### config.mk
export PLATFORM = ihp-sg13g2
export DESIGN_NAME = fiber_rx
export DESIGN_NICKNAME = d
export VERILOG_FILES = /design/src/rtl/fiber_pkg.sv /design/src/rtl/fiber_rx_sampler.sv /design/src/rtl/fiber_rx.sv
export SDC_FILE = /design/constraint.sdc
export NUM_CORES = 1
export LEC_CHECK = 0
export ABC_AREA = 1
export BUFFER_PORTS_ARGS = -buffer_cell sg13g2_buf_2
export CAP_MARGIN = 20
export CORE_UTILIZATION = 35
export CTS_CLUSTER_DIAMETER = 150
export CTS_CLUSTER_SIZE = 6
export DETAILED_ROUTE_END_ITERATION = 6
export HOLD_SLACK_MARGIN = 0.12
export PLACE_DENSITY = 0.57
export SETUP_SLACK_MARGIN = 0.2
export SLEW_MARGIN = 25
export SYNTH_ARGS = -nofsm -noshare
export SYNTH_HDL_FRONTEND = slang
export SYNTH_SLANG_ARGS = --single-unit
export TNS_END_PERCENT = 30
### constraint.sdc
create_clock -name clk -period 5.09 [get_ports clk]
set_clock_uncertainty 0.1 [all_clocks]
set_input_delay 1.018 -clock clk [delete_from_list [all_inputs] [get_ports clk]]
set_output_delay 1.018 -clock clk [all_outputs]
set_load 0.05 [all_outputs]
### src/rtl/fiber_pkg.sv
// Shared fibre-link definitions: slot timing, frame field widths, receiver FSM states, checksum.
// Used by both the transmitter and the receiver so that the two ends agree on the frame layout.
package fiber_pkg;

    localparam int COUNT_4MHZ = 9;
    localparam int VOLT_BITS  = 12;
    localparam int INFO_BITS  = 14;
    localparam int CHK_BITS   = 7;
    localparam int FRAME_BITS = VOLT_BITS + INFO_BITS + CHK_BITS;

    typedef enum logic [2:0] {
        ST_HUNT,
        ST_IDLE,
        ST_START,
        ST_DATA,
        ST_CHECK
    } rx_state_e;

    // Fields in shift-register order: volt arrives first, so it sits in the LSBs.
    typedef struct packed {
        logic [CHK_BITS-1:0]  chk;
        logic [INFO_BITS-1:0] info;
        logic [VOLT_BITS-1:0] volt;
    } frame_t;

    function automatic logic [CHK_BITS-1:0] fiber_checksum(
        input logic [VOLT_BITS-1:0] volt,
        input logic [INFO_BITS-1:0] info
    );
        fiber_checksum = 7'(volt[3:0]) + 7'(volt[7:4]) + 7'(volt[11:8])
                       + 7'(info[3:0]) + 7'(info[7:4]) + 7'(info[11:8])
                       + 7'(info[13:12]);
    endfunction

endpackage

### src/rtl/fiber_rx_sampler.sv
// Line front end: 2-FF synchronizer, bit-slot counter and bit sampler producing rx and a sample strobe.
// FIBER_RX_MAJORITY_EN selects a 2-of-3 vote over counts 3/4/5 instead of a single count-4 sample.
module fiber_rx_sampler
    import fiber_pkg::*;
#(
    parameter int COUNT_4MHZ = fiber_pkg::COUNT_4MHZ
) (
    input  logic clk,
    input  logic rst_n,
    input  logic line_i,
    input  logic cnt_clr,
    output logic rx,
    output logic smp_bit,
    output logic smp_stb
);

    localparam int CW = $clog2(COUNT_4MHZ + 1);
    localparam logic [CW-1:0] CNT_LAST = CW'(COUNT_4MHZ);

    logic [1:0]    sync_q, sync_d;
    logic [CW-1:0] cnt_q, cnt_d;

    assign rx = ~sync_q[1];

    always_comb begin
        sync_d = {sync_q[0], line_i};
        if (cnt_clr || cnt_q == CNT_LAST) cnt_d = '0;
        else                              cnt_d = cnt_q + 1'b1;
    end

    always_ff @(posedge clk) begin
        if (!rst_n) begin
            sync_q <= '0;
            cnt_q  <= '0;
        end else begin
            sync_q <= sync_d;
            cnt_q  <= cnt_d;
        end
    end

`ifdef FIBER_RX_MAJORITY_EN
    logic s3_q, s3_d, s4_q, s4_d;

    always_comb begin
        s3_d    = (cnt_q == CW'(3)) ? rx : s3_q;
        s4_d    = (cnt_q == CW'(4)) ? rx : s4_q;
        smp_stb = (cnt_q == CW'(5));
        smp_bit = (s3_q & s4_q) | (s3_q & rx) | (s4_q & rx);
    end

    always_ff @(posedge clk) begin
        if (!rst_n) begin
            s3_q <= 1'b0;
            s4_q <= 1'b0;
        end else begin
            s3_q <= s3_d;
            s4_q <= s4_d;
        end
    end
`else
    always_comb begin
        smp_stb = (cnt_q == CW'(4));
        smp_bit = rx;
    end
`endif

endmodule

### src/rtl/fiber_rx.sv
// Fibre status-frame receiver: hunts for an idle guard, frames start/data bits, checks the sum, tracks link health.
// Build option FIBER_RX_MAJORITY_EN selects the majority-vote bit sampler.
module fiber_rx #(
    parameter int COUNT_4MHZ   = fiber_pkg::COUNT_4MHZ,
    parameter int GUARD_BITS   = 8,
    parameter int LINK_TIMEOUT = 3200
) (
    input  logic        clk,
    input  logic        rst_n,
    input  logic        COMM_R,
    output logic [11:0] udc_volt,
    output logic [11:0] err_info,
    output logic        ModuRun,
    output logic        BypOk,
    output logic        frame_ok,
    output logic        chk_err,
    output logic        link_ok
);

    import fiber_pkg::*;

    localparam int GUARD_CLKS = GUARD_BITS * (COUNT_4MHZ + 1);
    localparam int HW         = $clog2(GUARD_CLKS + 1);
    localparam int TW         = $clog2(LINK_TIMEOUT + 1);

    rx_state_e state_q, state_d;

    logic                  rx, smp_bit, smp_stb;
    logic                  cnt_clr, shift_en, check;
    logic                  rx_prev_q, rx_prev_d;
    logic [HW-1:0]         hunt_q, hunt_d;
    logic [5:0]            bit_cnt_q, bit_cnt_d;
    logic [FRAME_BITS-1:0] shreg_q, shreg_d;
    logic [VOLT_BITS-1:0]  volt_q, volt_d;
    logic [INFO_BITS-1:0]  info_q, info_d;
    logic                  frame_ok_q, frame_ok_d;
    logic                  chk_err_q, chk_err_d;
    logic [TW-1:0]         tmr_q, tmr_d;
    frame_t                frame;
    logic                  match;

    fiber_rx_sampler #(.COUNT_4MHZ(COUNT_4MHZ)) u_sampler (
        .clk     (clk),
        .rst_n   (rst_n),
        .line_i  (COMM_R),
        .cnt_clr (cnt_clr),
        .rx      (rx),
        .smp_bit (smp_bit),
        .smp_stb (smp_stb)
    );

    always_ff @(posedge clk) begin
        if (!rst_n) state_q <= ST_HUNT;
        else        state_q <= state_d;
    end

    always_comb begin
        state_d = state_q;
        case (state_q)
            ST_HUNT:  if (rx && hunt_q == HW'(GUARD_CLKS - 1)) state_d = ST_IDLE;
            ST_IDLE:  if (rx_prev_q && !rx) state_d = ST_START;
            ST_START: if (smp_stb) state_d = smp_bit ? ST_IDLE : ST_DATA;
            ST_DATA:  if (smp_stb && bit_cnt_q == 6'(FRAME_BITS - 1)) state_d = ST_CHECK;
            ST_CHECK: state_d = ST_HUNT;
            default:  state_d = ST_HUNT;
        endcase
    end

    always_comb begin
        cnt_clr  = (state_q == ST_IDLE) && rx_prev_q && !rx;
        shift_en = (state_q == ST_DATA) && smp_stb;
        check    = (state_q == ST_CHECK);
    end

    // Slot timing is re-anchored on every start edge, so only the frame's own edge matters.
    always_comb begin
        rx_prev_d = rx;
        hunt_d    = (state_q == ST_HUNT && rx) ? hunt_q + 1'b1 : '0;
        bit_cnt_d = (state_q == ST_START) ? '0 : (shift_en ? bit_cnt_q + 1'b1 : bit_cnt_q);
        shreg_d   = shift_en ? {smp_bit, shreg_q[FRAME_BITS-1:1]} : shreg_q;

        frame      = frame_t'(shreg_q);
        match      = (fiber_checksum(frame.volt, frame.info) == frame.chk);
        frame_ok_d = check && match;
        chk_err_d  = check && !match;
        volt_d     = frame_ok_d ? frame.volt : volt_q;
        info_d     = frame_ok_d ? frame.info : info_q;

        if (frame_ok_d)                     tmr_d = '0;
        else if (tmr_q == TW'(LINK_TIMEOUT)) tmr_d = tmr_q;
        else                                tmr_d = tmr_q + 1'b1;
    end

    always_ff @(posedge clk) begin
        if (!rst_n) begin
            rx_prev_q  <= 1'b0;
            hunt_q     <= '0;
            bit_cnt_q  <= '0;
            shreg_q    <= '0;
            volt_q     <= '0;
            info_q     <= '0;
            frame_ok_q <= 1'b0;
            chk_err_q  <= 1'b0;
            tmr_q      <= TW'(LINK_TIMEOUT);
        end else begin
            rx_prev_q  <= rx_prev_d;
            hunt_q     <= hunt_d;
            bit_cnt_q  <= bit_cnt_d;
            shreg_q    <= shreg_d;
            volt_q     <= volt_d;
            info_q     <= info_d;
            frame_ok_q <= frame_ok_d;
            chk_err_q  <= chk_err_d;
            tmr_q      <= tmr_d;
        end
    end

    assign udc_volt = volt_q;
    assign err_info = info_q[11:0];
    assign ModuRun  = info_q[12];
    assign BypOk    = info_q[13];
    assign frame_ok = frame_ok_q;
    assign chk_err  = chk_err_q;
    assign link_ok  = (tmr_q < TW'(LINK_TIMEOUT));

endmodule
* Word-level counts from Yosys, hierarchy flattened
Cells that the tools add are included.
** Cells by class
- Eq/ne operators :: 15
- Multiplexer cells :: 8
- Bitwise operators :: 2
- Reductions and logical operators :: 17
- $lt $le $gt $ge :: 1
- Add/subtract/negate cells :: 10
** Operator list (number)
- 12-bit two-way mux :: 2
- 7-bit by 4-bit adder with 7-bit output :: 2
- 12-bit by 1-bit adder with 12-bit output, second input constant :: 1
- 12-bit == test, second input constant :: 1
- 12-bit < comparator, second input constant :: 1
- 3-bit two-way mux :: 4
- 3-bit case mux with 4 select lines :: 1
- 2-bit inequality test, second input constant :: 5
- 1-bit logical AND :: 9
- 6-bit by 4-bit adder with 7-bit output :: 1
- 7-bit by 1-bit adder with 7-bit output, second input constant :: 1
- 7-bit by 2-bit adder with 7-bit output :: 1
- 7-bit == test :: 1
- 7-bit == test, second input constant :: 1
- 5-bit by 4-bit adder with 6-bit output :: 1
- 6-bit by 1-bit adder with 6-bit output, second input constant :: 1
- 3-bit by 2-bit == test with 1-bit output, second input constant :: 2
- 6-bit == test, second input constant :: 1
- 2-bit OR reduction :: 3
- 4-bit by 4-bit adder with 5-bit output :: 1
- 4-bit by 1-bit adder with 4-bit output, second input constant :: 1
- 4-bit by 3-bit == test with 1-bit output, second input constant :: 1
- 4-bit == test, second input constant :: 1
- 4-bit AND reduction :: 1
- 8 further kinds :: 9
** Word-level totals
- Flip-flop bits (word level) :: 96
- Logic and storage cells :: 66
- Input port bits :: 3
- Output and inout port bits :: 29

* Depth between registers and ports, before layout
Gate-level depths: netlist (run 1).
- Word-level depth :: 9
- Mapped depth :: 26
- Mapped depth without buffers :: 24

* By module
Synthesis (run 1) repeated with hierarchy kept, for this count alone.
** Second synthesis, totals
- Cell total of the unflattened synthesis :: 650
- Area total of the unflattened synthesis :: 9424.0 um2
** By module, submodules not included
- fiber_rx :: instances 1, cells each 615, sequential area each 4409.0 um2, area an instance 8897.8 um2
- fiber_rx_sampler :: instances 1, cells each 35, sequential area each 293.9 um2, area an instance 526.2 um2

* Worst setup path before layout (run 1)
No wires, ideal clock.
- Kind :: flip-flop to flip-flop
- Start :: register shreg_q[3], in the netlist frame[3]
- End :: register info_q[10]
- Slack :: 2.972 ns
- Path buffers :: 2
- Cell stages (with the launch flop) :: 20
- Library setup time :: 0.118 ns
- Arrival :: 1.899 ns
- Cell sequence :: dfrbpq_1 xnor2_1 xnor2_1 xor2_1 xnor2_1 xnor2_1 xnor2_1 xor2_1 nand2_2 nand2_2 nand2_2 nand2_1 nand2b_2 nand2_1 nor2b_2 and2_1 buf_8 buf_8 nand3_1 nand2_1
** Between the ends
- Longest elaborated chain between the ends :: 8
** RTL lines
- start, declared :: line fiber_rx.sv:33 : logic [FRAME_BITS-1:0] shreg_q, shreg_d;
- start signal, assigned :: line fiber_rx.sv:109 : shreg_q <= shreg_d;
- 4-bit by 4-bit adder with 5-bit output :: line fiber_pkg.sv:30 : fiber_checksum = 7'(volt[3:0]) + 7'(volt[7:4]) + 7'(volt[11:8])
- 5-bit by 4-bit adder with 6-bit output :: line fiber_pkg.sv:30
- 6-bit by 4-bit adder with 7-bit output :: line fiber_pkg.sv:31 : + 7'(info[3:0]) + 7'(info[7:4]) + 7'(info[11:8])
- 7-bit by 4-bit adder with 7-bit output (2 in a row) :: line fiber_pkg.sv:31
- 7-bit by 2-bit adder with 7-bit output :: line fiber_pkg.sv:32 : + 7'(info[13:12]);
- 7-bit == test :: line fiber_rx.sv:83 : match = (fiber_checksum(frame.volt, frame.info) == frame.chk);
- 1-bit logical AND :: line fiber_rx.sv:84 : frame_ok_d = check && match;
- end signal, assigned :: line fiber_rx.sv:111 : info_q <= info_d;
- end, declared :: line fiber_rx.sv:35 : logic [INFO_BITS-1:0] info_q, info_d;
Every way passes these cells.
A chain may end at the register's enable or synchronous reset.

* Worst setup path after layout (run 1)
- Start :: register shreg_q[3], in the netlist frame[3]
- End :: register info_q[7]
Same word-level chain as after synthesis.

==> reports/qor.txt, run 1 <==
Tmin final = 2.874 ns
Worst hold path stage count = 2
Routed wire length = 14.68 mm
Placed insts = 759
Io pins = 32
Final Util = 42.25%
Worst Hold Path EP = u_sampler.sync_q[1]
Grt Metal3 use = 8.643%
Hold buffers post-CTS = 0
F_max = 348.0 MHz
Startpoint Class = flop
WHS = 0.1583 ns
Fin cells = 776
Worst R2R End = info_q[7]
Element type at the critical path end = flop
Number of global-route vias before repair = 4,262
Height of the die = 197.9 um
Crit share post-route = 56.46%
Simple-Gate Fraction of Synth Area = 27.62%
Post-CTS Resized = 0
Seq/Total Area, Yosys = 50.63%
Via count = 4,156
TritonRoute pass-1 iters = 5
Syn avg cell area = 14.72 um2
CP Class = reg2reg
Netlist cell types = 27
Seq cells post-synth = 96
DR WL/cell = 18.92 um
Die ar. = 39,170 um2
CTS max path bufs = 2
Critical Path, Cell by Cell = xnor2_1 > xnor2_1 > xor2_1 > xnor2_1 > xnor2_1 > xnor2_1 > xor2_1 > nand2_2 > nand2_2 > nand2_1 > nand3_1 > nand3_1 > nor2b_2 > and2_1 > buf_1 > buf_1 > buf_1 > nand3_1 > nand2_1
Power Dens Cells = 167.0 nW/um2
Final Hold Fails = 0
Final setup violation count = 0
TritonCTS buffer count = 17
Share of layout cells above drive strength 1 = 7.732%
First-pass GRT wire length = 24.42 mm
# port buffers = 31
FP Rows = 42
CP required = 5.18 ns
Residual DRC count = 0
Leakage power = 972.4 nW
CP most frequent cell = xnor2_1
Global route hottest layer = Metal2
Synth Cell Area = 9290 um2
Largest family of logic cells by synthesized area = simple AND/OR/NAND/NOR gates
Syn Inst Count = 631
Hold Path Origin = u_sampler.sync_q[0]
Reg2Reg Depth = 19
Core Box Area = 25,760 um2
Placement Cell Area = 10,130 um2
Crit Path Max Fanout = 8
Flop-to-flop setup slack = 2.22 ns
CTS tree = built
Area Growth Syn to Fin = 17.15%
CP arrival = 2.97 ns
GRT overflow = 0
RSZ-0062 raised after global routing = false
Metal2 GRT Util = 12.81%
Clock-pin slew of the registers on the worst-case setup and hold paths = 0.03 ns
Root Driver = buf_8
Compound-Gate Fraction of Synth Area = 9.219%
Xor-xnor portion of the synthesized cell area = 4.219%
Multi-input logic area = 3814 um2
Fin nets = 781
Dpl ws = 2.230 ns
Synth warn = 1
Slowest CP cell = dfrbpq_1
DP HPWL = 11.53 mm
Post-CTS setup buffer count = 0
Fillers = 1,615
Maximum VDD drop = 1851 uV
Setup TNS = 0 ns
Clk Latency, worst-skew pair = 0.32 ns
Max-cap viol count = 0
Worst stage delay on the critical path = 0.25 ns
Clock sink count = 96
Final slew viol count = 0
DRT iter0 DRCs = 150
Initial core utilization = 36.07%
GRT Util Overall = 5.327%
Pins over their fanout limit = 1
Slew margin rel. = 86.97%
# diodes = 0
Final Cell Area = 10,880 um2
Die X = 197.9 um
Vias/cell = 5.356
Worst Hold Class = reg2reg
Metal4 global-route usage = 0.3053%
Slew @ Worst Pin = 0.3267 ns
Sequential Area = 4703 um2
Post-DRT Antenna Nets = 0
Failing checks = fanout limit
GPL Wtd Cong = 0.4397
Largest net degree at the start of global routing = 17
R2r startpoint = frame[3]
Outcome = complete, but fails checks
N_taps = 0
Overall power = 1.817 mW
Initial antenna violation count = 0
Worst setup margin = 2.216 ns
Post-synthesis mux area share = 0%
Htree depth = 4
registers in the layout (all words and copies together) (netlist names), 2 cells and up:
| register | flops |
|---|---|
| udc_volt | 12 |
| u_sampler.cnt_q | 4 |
| info_q | 14 |
| hunt_q | 7 |
| state_q | 3 |
| bit_cnt_q | 6 |
| tmr_q | 12 |
| u_sampler.sync_q | 2 |
| frame | 33 |
critical path: cells and delay by family, from the launching register on:
family        cells  cell delay (ns)
simple gates      9             0.81
buf+inv           3             0.54
xor+xnor          7             1.06
flops             1             0.25
synth_stat cells:
master	n	area (um2)
and2_1	3	27.22
nor2_2	3	32.66
nand2b_2	1	14.52
and3_1	1	12.70
buf_16	1	45.36
nand4_1	2	21.77
nor2b_2	3	38.10
nand2_1	112	812.9
nor3_1	19	172.4
a21oi_1	47	426.4
a21o_1	2	25.40
buf_8	5	117.9
xor2_1	5	72.58
xnor2_1	22	319.3
nor2_1	43	312.1
nand2_2	5	54.43
nor4_1	3	32.66
buf_1	20	145.2
buf_4	3	43.55
o21ai_1	43	390.1
inv_1	76	413.7
nand2b_1	6	54.43
dfrbpq_1	96	4703
nand3_1	101	916.3
nor2b_1	7	63.50
tiehi	1	7.258
a221oi_1	1	14.52
final cells by class:
class                      count  area share (%)
timing repair buffer          62           4.652
clock buffer                  17           6.886
sequential                    96           43.21
inverter                      76           3.801
tie                           96           6.402
multi-input combinational    429           35.04
logic make-up after synthesis:
kind of cell / Yosys count
compound gates: 93
xor+xnor: 27
buf+inv: 105
flops: 96
other cells: 1
simple gates: 309
worst max path at each step:
stage | start | endpoint | slack, ns
floorplan | frame[3] | info_q[10] | 2.97
global placement | frame[3] | info_q[7] | 2.30
detailed placement | frame[14] | info_q[7] | 2.23
CTS | frame[3] | info_q[7] | 2.21
global route | frame[9] | info_q[7] | 1.85
finish | frame[3] | info_q[7] | 2.22
power breakdown:
group	switching, mW	total (mW)	internal, mW
clock network	0.220	0.692	0.471
logic	0.0539	0.0776	0.0236
registers	0.00692	1.05	1.04
per-layer routing:
layer   routed length [um]  share of wire [%]
Metal5                  36               0.25
Metal3                6379                 43
Metal2                7905                 54
Metal4                 359                2.4
cells in the final DEF, fill, tap and decap left out, types with 6 or more instances in the layout:
cell type / Yosys / layout
a21oi_1: 47 / 47
buf_1: 20 / 31
buf_16: 1 / 16
buf_2: 0 / 31
dfrbpq_1: 96 / 96
inv_1: 76 / 76
nand2_1: 112 / 112
nand2b_1: 6 / 6
nand3_1: 101 / 101
nor2_1: 43 / 43
nor2b_1: 7 / 7
nor3_1: 19 / 19
o21ai_1: 43 / 43
tiehi: 1 / 96
xnor2_1: 22 / 22
(Power assumes the default switching activity.)
==> run 2, diff against run 1 <==
Settings changed: PLACE_DENSITY 0.57 to 0.59.
Clock period 5.09 ns to 2.4 ns, I/O delays scaled along.
==> run 2 against run 1 <==
Register-to-register slack got worse by 2.2 ns. Design area rose by 5.5%. The run still ends with fanout limit unresolved. Clock-buffer cell count did not move. Die area did not move. Worst setup slack got worse by 2.2 ns. Largest cell class unchanged.
==> reports/qor.txt, run 2 (same netlist as run 1, synthesis figures left out) <==
Outcome = complete, but fails checks
Failing checks = fanout limit
Critical Path Source = frame[3]
GRT overflow = 0
FP Rows = 42
DR WL/cell = 18.64 um
GPL Wtd Cong = 0.4410
Final slew viol count = 0
First-pass GRT wire length = 25.19 mm
Clock sink count = 96
Worst Hold Class = reg2reg
TritonCTS buffer count = 17
WHS = 0.1548 ns
Placed insts = 775
CP Class = reg2reg
R2r startpoint = frame[3]
Most frequent cells in the layout = nand3_1 (101), nand2_1 (97), tiehi (96)
Leakage power = 944.2 nW
Share of layout cells above drive strength 1 = 13.64%
TritonRoute pass-1 iters = 4
Io pins = 32
GRT Util Overall = 5.452%
Number of global-route vias before repair = 4,355
Die ar. = 39,170 um2
CTS max path bufs = 2
DRT iter0 DRCs = 233
Hold Path Origin = u_sampler.sync_q[0]
Clk Latency, worst-skew pair = 0.30 ns
Htree depth = 4
CP required = 2.48 ns
CP arrival = 2.48 ns
Fillers = 1,594
Crit share post-route = 99.90%
Largest register FFs = 33
Slew @ Worst Pin = 0.3160 ns
Pins over their fanout limit = 1
Dpl ws = -0.01055 ns
Initial antenna violation count = 0
Largest net degree at the start of global routing = 17
Tmin final = 2.398 ns
# diodes = 0
Final Hold Fails = 0
Routed wire length = 15.30 mm
# port buffers = 31
CTS tree = built
Core Box Area = 25,760 um2
Fin cells = 821
Element type at the critical path end = flop
Startpoint Class = flop
Via count = 4,337
DP HPWL = 11.64 mm
Die X = 197.9 um
Max-cap viol count = 0
Slew margin rel. = 87.40%
Power Dens Cells = 337.9 nW/um2
N_taps = 0
Worst setup margin = 0.002313 ns
Vias/cell = 5.283
Most common cell after layout, fill and taps aside = nand3_1
Initial core utilization = 36.07%
Area Growth Syn to Fin = 23.61%
Setup TNS = 0 ns
RSZ-0062 raised after global routing = true
Residual DRC count = 0
F_max = 417.1 MHz
Post-DRT Antenna Nets = 0
Crit Path Max Fanout = 8
Height of the die = 197.9 um
Maximum VDD drop = 5337 uV
Final setup violation count = 0
Root Driver = buf_8
Fin nets = 826
Clock-pin slew of the registers on the worst-case setup and hold paths = 0.03 ns
## run 2: cell count changes in the layout (fill, tap and decap cells not counted), moves of 3 or more
| cell | change |
|---|---|
| a21oi_1 | -4 |
| inv_2 | +6 |
| dfrbpq_2 | +11 |
| a21oi_2 | +4 |
| nor2_1 | -3 |
| nand2_2 | +15 |
| dfrbpq_1 | -11 |
| buf_8 | +9 |
| inv_1 | -6 |
| buf_2 | +3 |
| nand2_1 | -15 |
| nor2_2 | +3 |
| buf_1 | +33 |
## run 2: worst max-delay path, cell delays in order (launching register included)
cell      delay [ns]
dfrbpq_2        0.19
xnor2_1         0.12
buf_1           0.09
buf_1           0.06
buf_1           0.07
buf_1           0.07
buf_1           0.06
buf_1           0.07
o21ai_1         0.14
xnor2_1         0.15
xnor2_1         0.14
xnor2_1         0.17
nand3_1         0.15
nand3_1         0.07
nand3_1         0.10
nor2b_2         0.07
nand3_1         0.15
buf_8           0.14
buf_8           0.08
nand3_1         0.04
nand2_1         0.06
## run 2: per-stage QoR
step | utilization, % | power (mW) | cell area [um2]
6_report | 44.58 | 3.880 | 11480
5_1_grt | 44.58 | 4.002 | 11480
4_1_cts | 43.79 | 3.908 | 11280
3_5_place_dp | 40.18 | 2.420 | 10350
3_3_place_gp | 40.18 | 2.414 | 10350
2_1_floorplan | - | 2.381 | 9979
## run 2: power breakdown
part | switching, mW | internal [mW] | total, mW
combinational | 0.119 | 0.0702 | 0.189
sequential | 0.0150 | 2.21 | 2.22
clock | 0.469 | 0.998 | 1.47
## run 2: metal layers
metal	track usage, %	wire length (um)
Metal2	13.61	8515
Metal3	8.529	6491
Metal4	0.2148	295
Metal5	0	0
## run 2: cell type report
class | count | area, um2 | share of cell area, %
Timing Repair Buffer | 107 | 985.2 | 8.580
Sequential cell | 96 | 4723 | 41.13
Inverter | 76 | 424.6 | 3.697
Tie cell | 96 | 696.7 | 6.067
Clock buffer | 17 | 749.3 | 6.526
Multi-Input combinational cell | 429 | 3905 | 34.00
## run 2: final timing paths
| kind | to | slack, ns | cells past startpoint |
|---|---|---|---|
| max | info_q[8] | 0.002 | 20 |
| min | u_sampler.sync_q[1] | 0.15 | 2 |
| max reg2reg | info_q[8] | 0.002 | 20 |
| min reg2reg | u_sampler.sync_q[1] | 0.15 | 2 |
## run 2: timing repair
item                       CTS  global route
pin swaps                   17            26
gates resized for setup     20            26
setup buffers               15            14
hold buffers                 0             0
setup endpoints to repair   40            40
==> run 3, diff against run 2 <==
--- a/config.mk
+++ b/config.mk
@@ -9,10 +9,10 @@
 export BUFFER_PORTS_ARGS = -buffer_cell sg13g2_buf_2
 export CAP_MARGIN = 20
-export CORE_UTILIZATION = 35
+export CORE_UTILIZATION = 45
 export CTS_CLUSTER_DIAMETER = 150
 export CTS_CLUSTER_SIZE = 6
 export DETAILED_ROUTE_END_ITERATION = 6
 export HOLD_SLACK_MARGIN = 0.12
-export PLACE_DENSITY = 0.59
+export PLACE_DENSITY = 0.71
 export SETUP_SLACK_MARGIN = 0.2
 export SLEW_MARGIN = 25
==> constraint.sdc (replaced) <==
create_clock -name clk -period 2.4 [get_ports clk]
set_clock_uncertainty 0.1 [all_clocks]
set_input_delay 0.36 -clock clk [delete_from_list [all_inputs] [get_ports clk]]
set_output_delay 0.36 -clock clk [all_outputs]
set_load 0.05 [all_outputs]
==> run 3 against run 2 <==
The flow finishes with violations (fanout limit, setup timing). Clock-buffer cell count unchanged. Clock power barely moved. Cell count shrank 2.3%. Sequential cell count is the same. Core utilization rose by 12 points. First-iteration DRC count rose by 11%. Critical path depth unchanged. Largest power group unchanged. Global-route usage up 1.4 points. Sequential share of layout area up 0.16 points. Critical endpoint is now info_q[10]. Register-to-register slack hardly changed.
==> reports/qor.txt, run 3 (same netlist as run 1, synthesis figures left out) <==
Fin cells = 802
DRT iter0 DRCs = 259
CTS max path bufs = 2
Worst setup margin = -0.0004481 ns
GRT overflow = 0
TritonCTS buffer count = 17
Htree depth = 4
Clock-pin slew of the registers on the worst-case setup and hold paths = 0.03 ns
Final slew viol count = 0
GRT Util Overall = 6.846%
CTS tree = built
# port buffers = 31
Core Box Area = 20,010 um2
Power Dens Cells = 339.8 nW/um2
FP Rows = 37
Residual DRC count = 0
Worst Hold Class = reg2reg
Final Hold Fails = 0
Pins over their fanout limit = 1
Overall power = 3.875 mW
Metal4 wire length = 448 um
Initial antenna violation count = 0
Crit share post-route = 100.0%
# diodes = 0
Leakage power = 596.2 nW
RSZ-0062 raised after global routing = true
DP HPWL = 11.73 mm
Largest register FFs = 33
Max-cap viol count = 0
Number of global-route vias before repair = 4,339
CP Class = reg2reg
Share of layout cells above drive strength 1 = 12.47%
Post-DRT Antenna Nets = 0
Maximum VDD drop = 7414 uV
Metal4 global-route usage = 0.09902%
Metal2 GRT Util = 17.95%
Crit Path Max Fanout = 8
CP arrival = 2.48 ns
Routed wire length = 15.19 mm
N_taps = 0
Placed insts = 773
Initial core utilization = 46.44%
DR WL/cell = 18.94 um
Final setup violation count = 1
GPL Wtd Cong = 0.4434
Die X = 178.7 um
Via count = 4,357
TritonRoute pass-1 iters = 4
Fin nets = 807
Failing checks = fanout limit, setup timing
Most common cell after layout, fill and taps aside = nand2_1
Clk Latency, worst-skew pair = 0.31 ns
Die ar. = 31,930 um2
Dpl ws = -0.04348 ns
Global route hottest layer = Metal2
Grt Metal3 use = 10.16%
F_max = 416.6 MHz
Io pins = 32
Vias/cell = 5.433
DR WL Metal3 = 6.268 mm
First-pass GRT wire length = 25.29 mm
Startpoint Class = flop
Element type at the critical path end = flop
Clock sink count = 96
Final Util = 57.00%
Area Growth Syn to Fin = 22.75%
Wire length on Metal2 = 8.474 mm
CP required = 2.48 ns
Tmin final = 2.400 ns
Height of the die = 178.7 um
Largest net degree at the start of global routing = 17
Slew @ Worst Pin = 0.2578 ns
Most frequent cells in the layout = nand2_1 (102), nand3_1 (101), tiehi (96)
Slew margin rel. = 89.72%
Root Driver = buf_8
Outcome = complete, but fails checks
## run 3: cell types whose count changed in the layout (fill, tap and decap cells not counted), sizes merged
cell / previous run / this run
buf: 124 / 104
dlygate4sd3: 0 / 1
## run 3: area by class of cell
class	count	area [um2]
clock buffers	17	749.3
fillers	1114	8602
inverters	76	417.3
multi-input cells	429	3903
flip-flops and latches	96	4708
tie cells	96	696.7
repair buffers	88	929.0
## run 3: layer usage
layer	up-vias	part of all wire [%]
Metal1	2383	-
Metal2	1884	56
Metal3	90	41
Metal4	0	2.9
Metal5	-	0
## run 3: metrics by stage
step	cell area, um2	hold WS, ns	TNS, ns
floorplan	9979	0.1412	0
global placement	10280	0.1542	0
detailed placement	10280	0.1485	-0.2781
CTS	11300	0.1540	0
global route	11400	0.1294	-8.157
finish	11400	0.1550	-0.0004481
## run 3: what timing repair did
item,CTS,global route
gates resized for setup,34,16
pin swaps,12,11
hold buffers,1,0
endpoints found under the hold margin,1,0
endpoints found under the setup margin,40,40
setup buffers,8,3
## run 3: critical path, stage by stage, from the launching register on
cell,delay (ns)
dfrbpq_2,0.20
buf_1,0.09
xnor2_1,0.09
nand2_1,0.08
nand2_1,0.06
nand2b_1,0.11
nand3_1,0.08
inv_1,0.07
nor2_2,0.07
xnor2_1,0.13
buf_1,0.10
a21o_1,0.13
xnor2_1,0.16
nand3_1,0.15
nand3_1,0.07
nand3_1,0.10
nor2b_2,0.07
and2_2,0.18
buf_8,0.11
nand3_1,0.10
nand2_1,0.05
## run 3: report_power, final
part	internal (mW)	total, mW	switching (mW)
clock	0.998	1.46	0.462
combinational	0.0711	0.191	0.120
sequential	2.21	2.22	0.0151
total	3.28	3.87	0.598
## run 3: worst paths after layout
path | start | to | slack (ns) | cells after the start
max reg2reg | frame[6] | info_q[10] | -0.0004 | 20
min | u_sampler.sync_q[0] | u_sampler.sync_q[1] | 0.16 | 2
max | frame[6] | info_q[10] | -0.0004 | 20
min reg2reg | u_sampler.sync_q[0] | u_sampler.sync_q[1] | 0.16 | 2
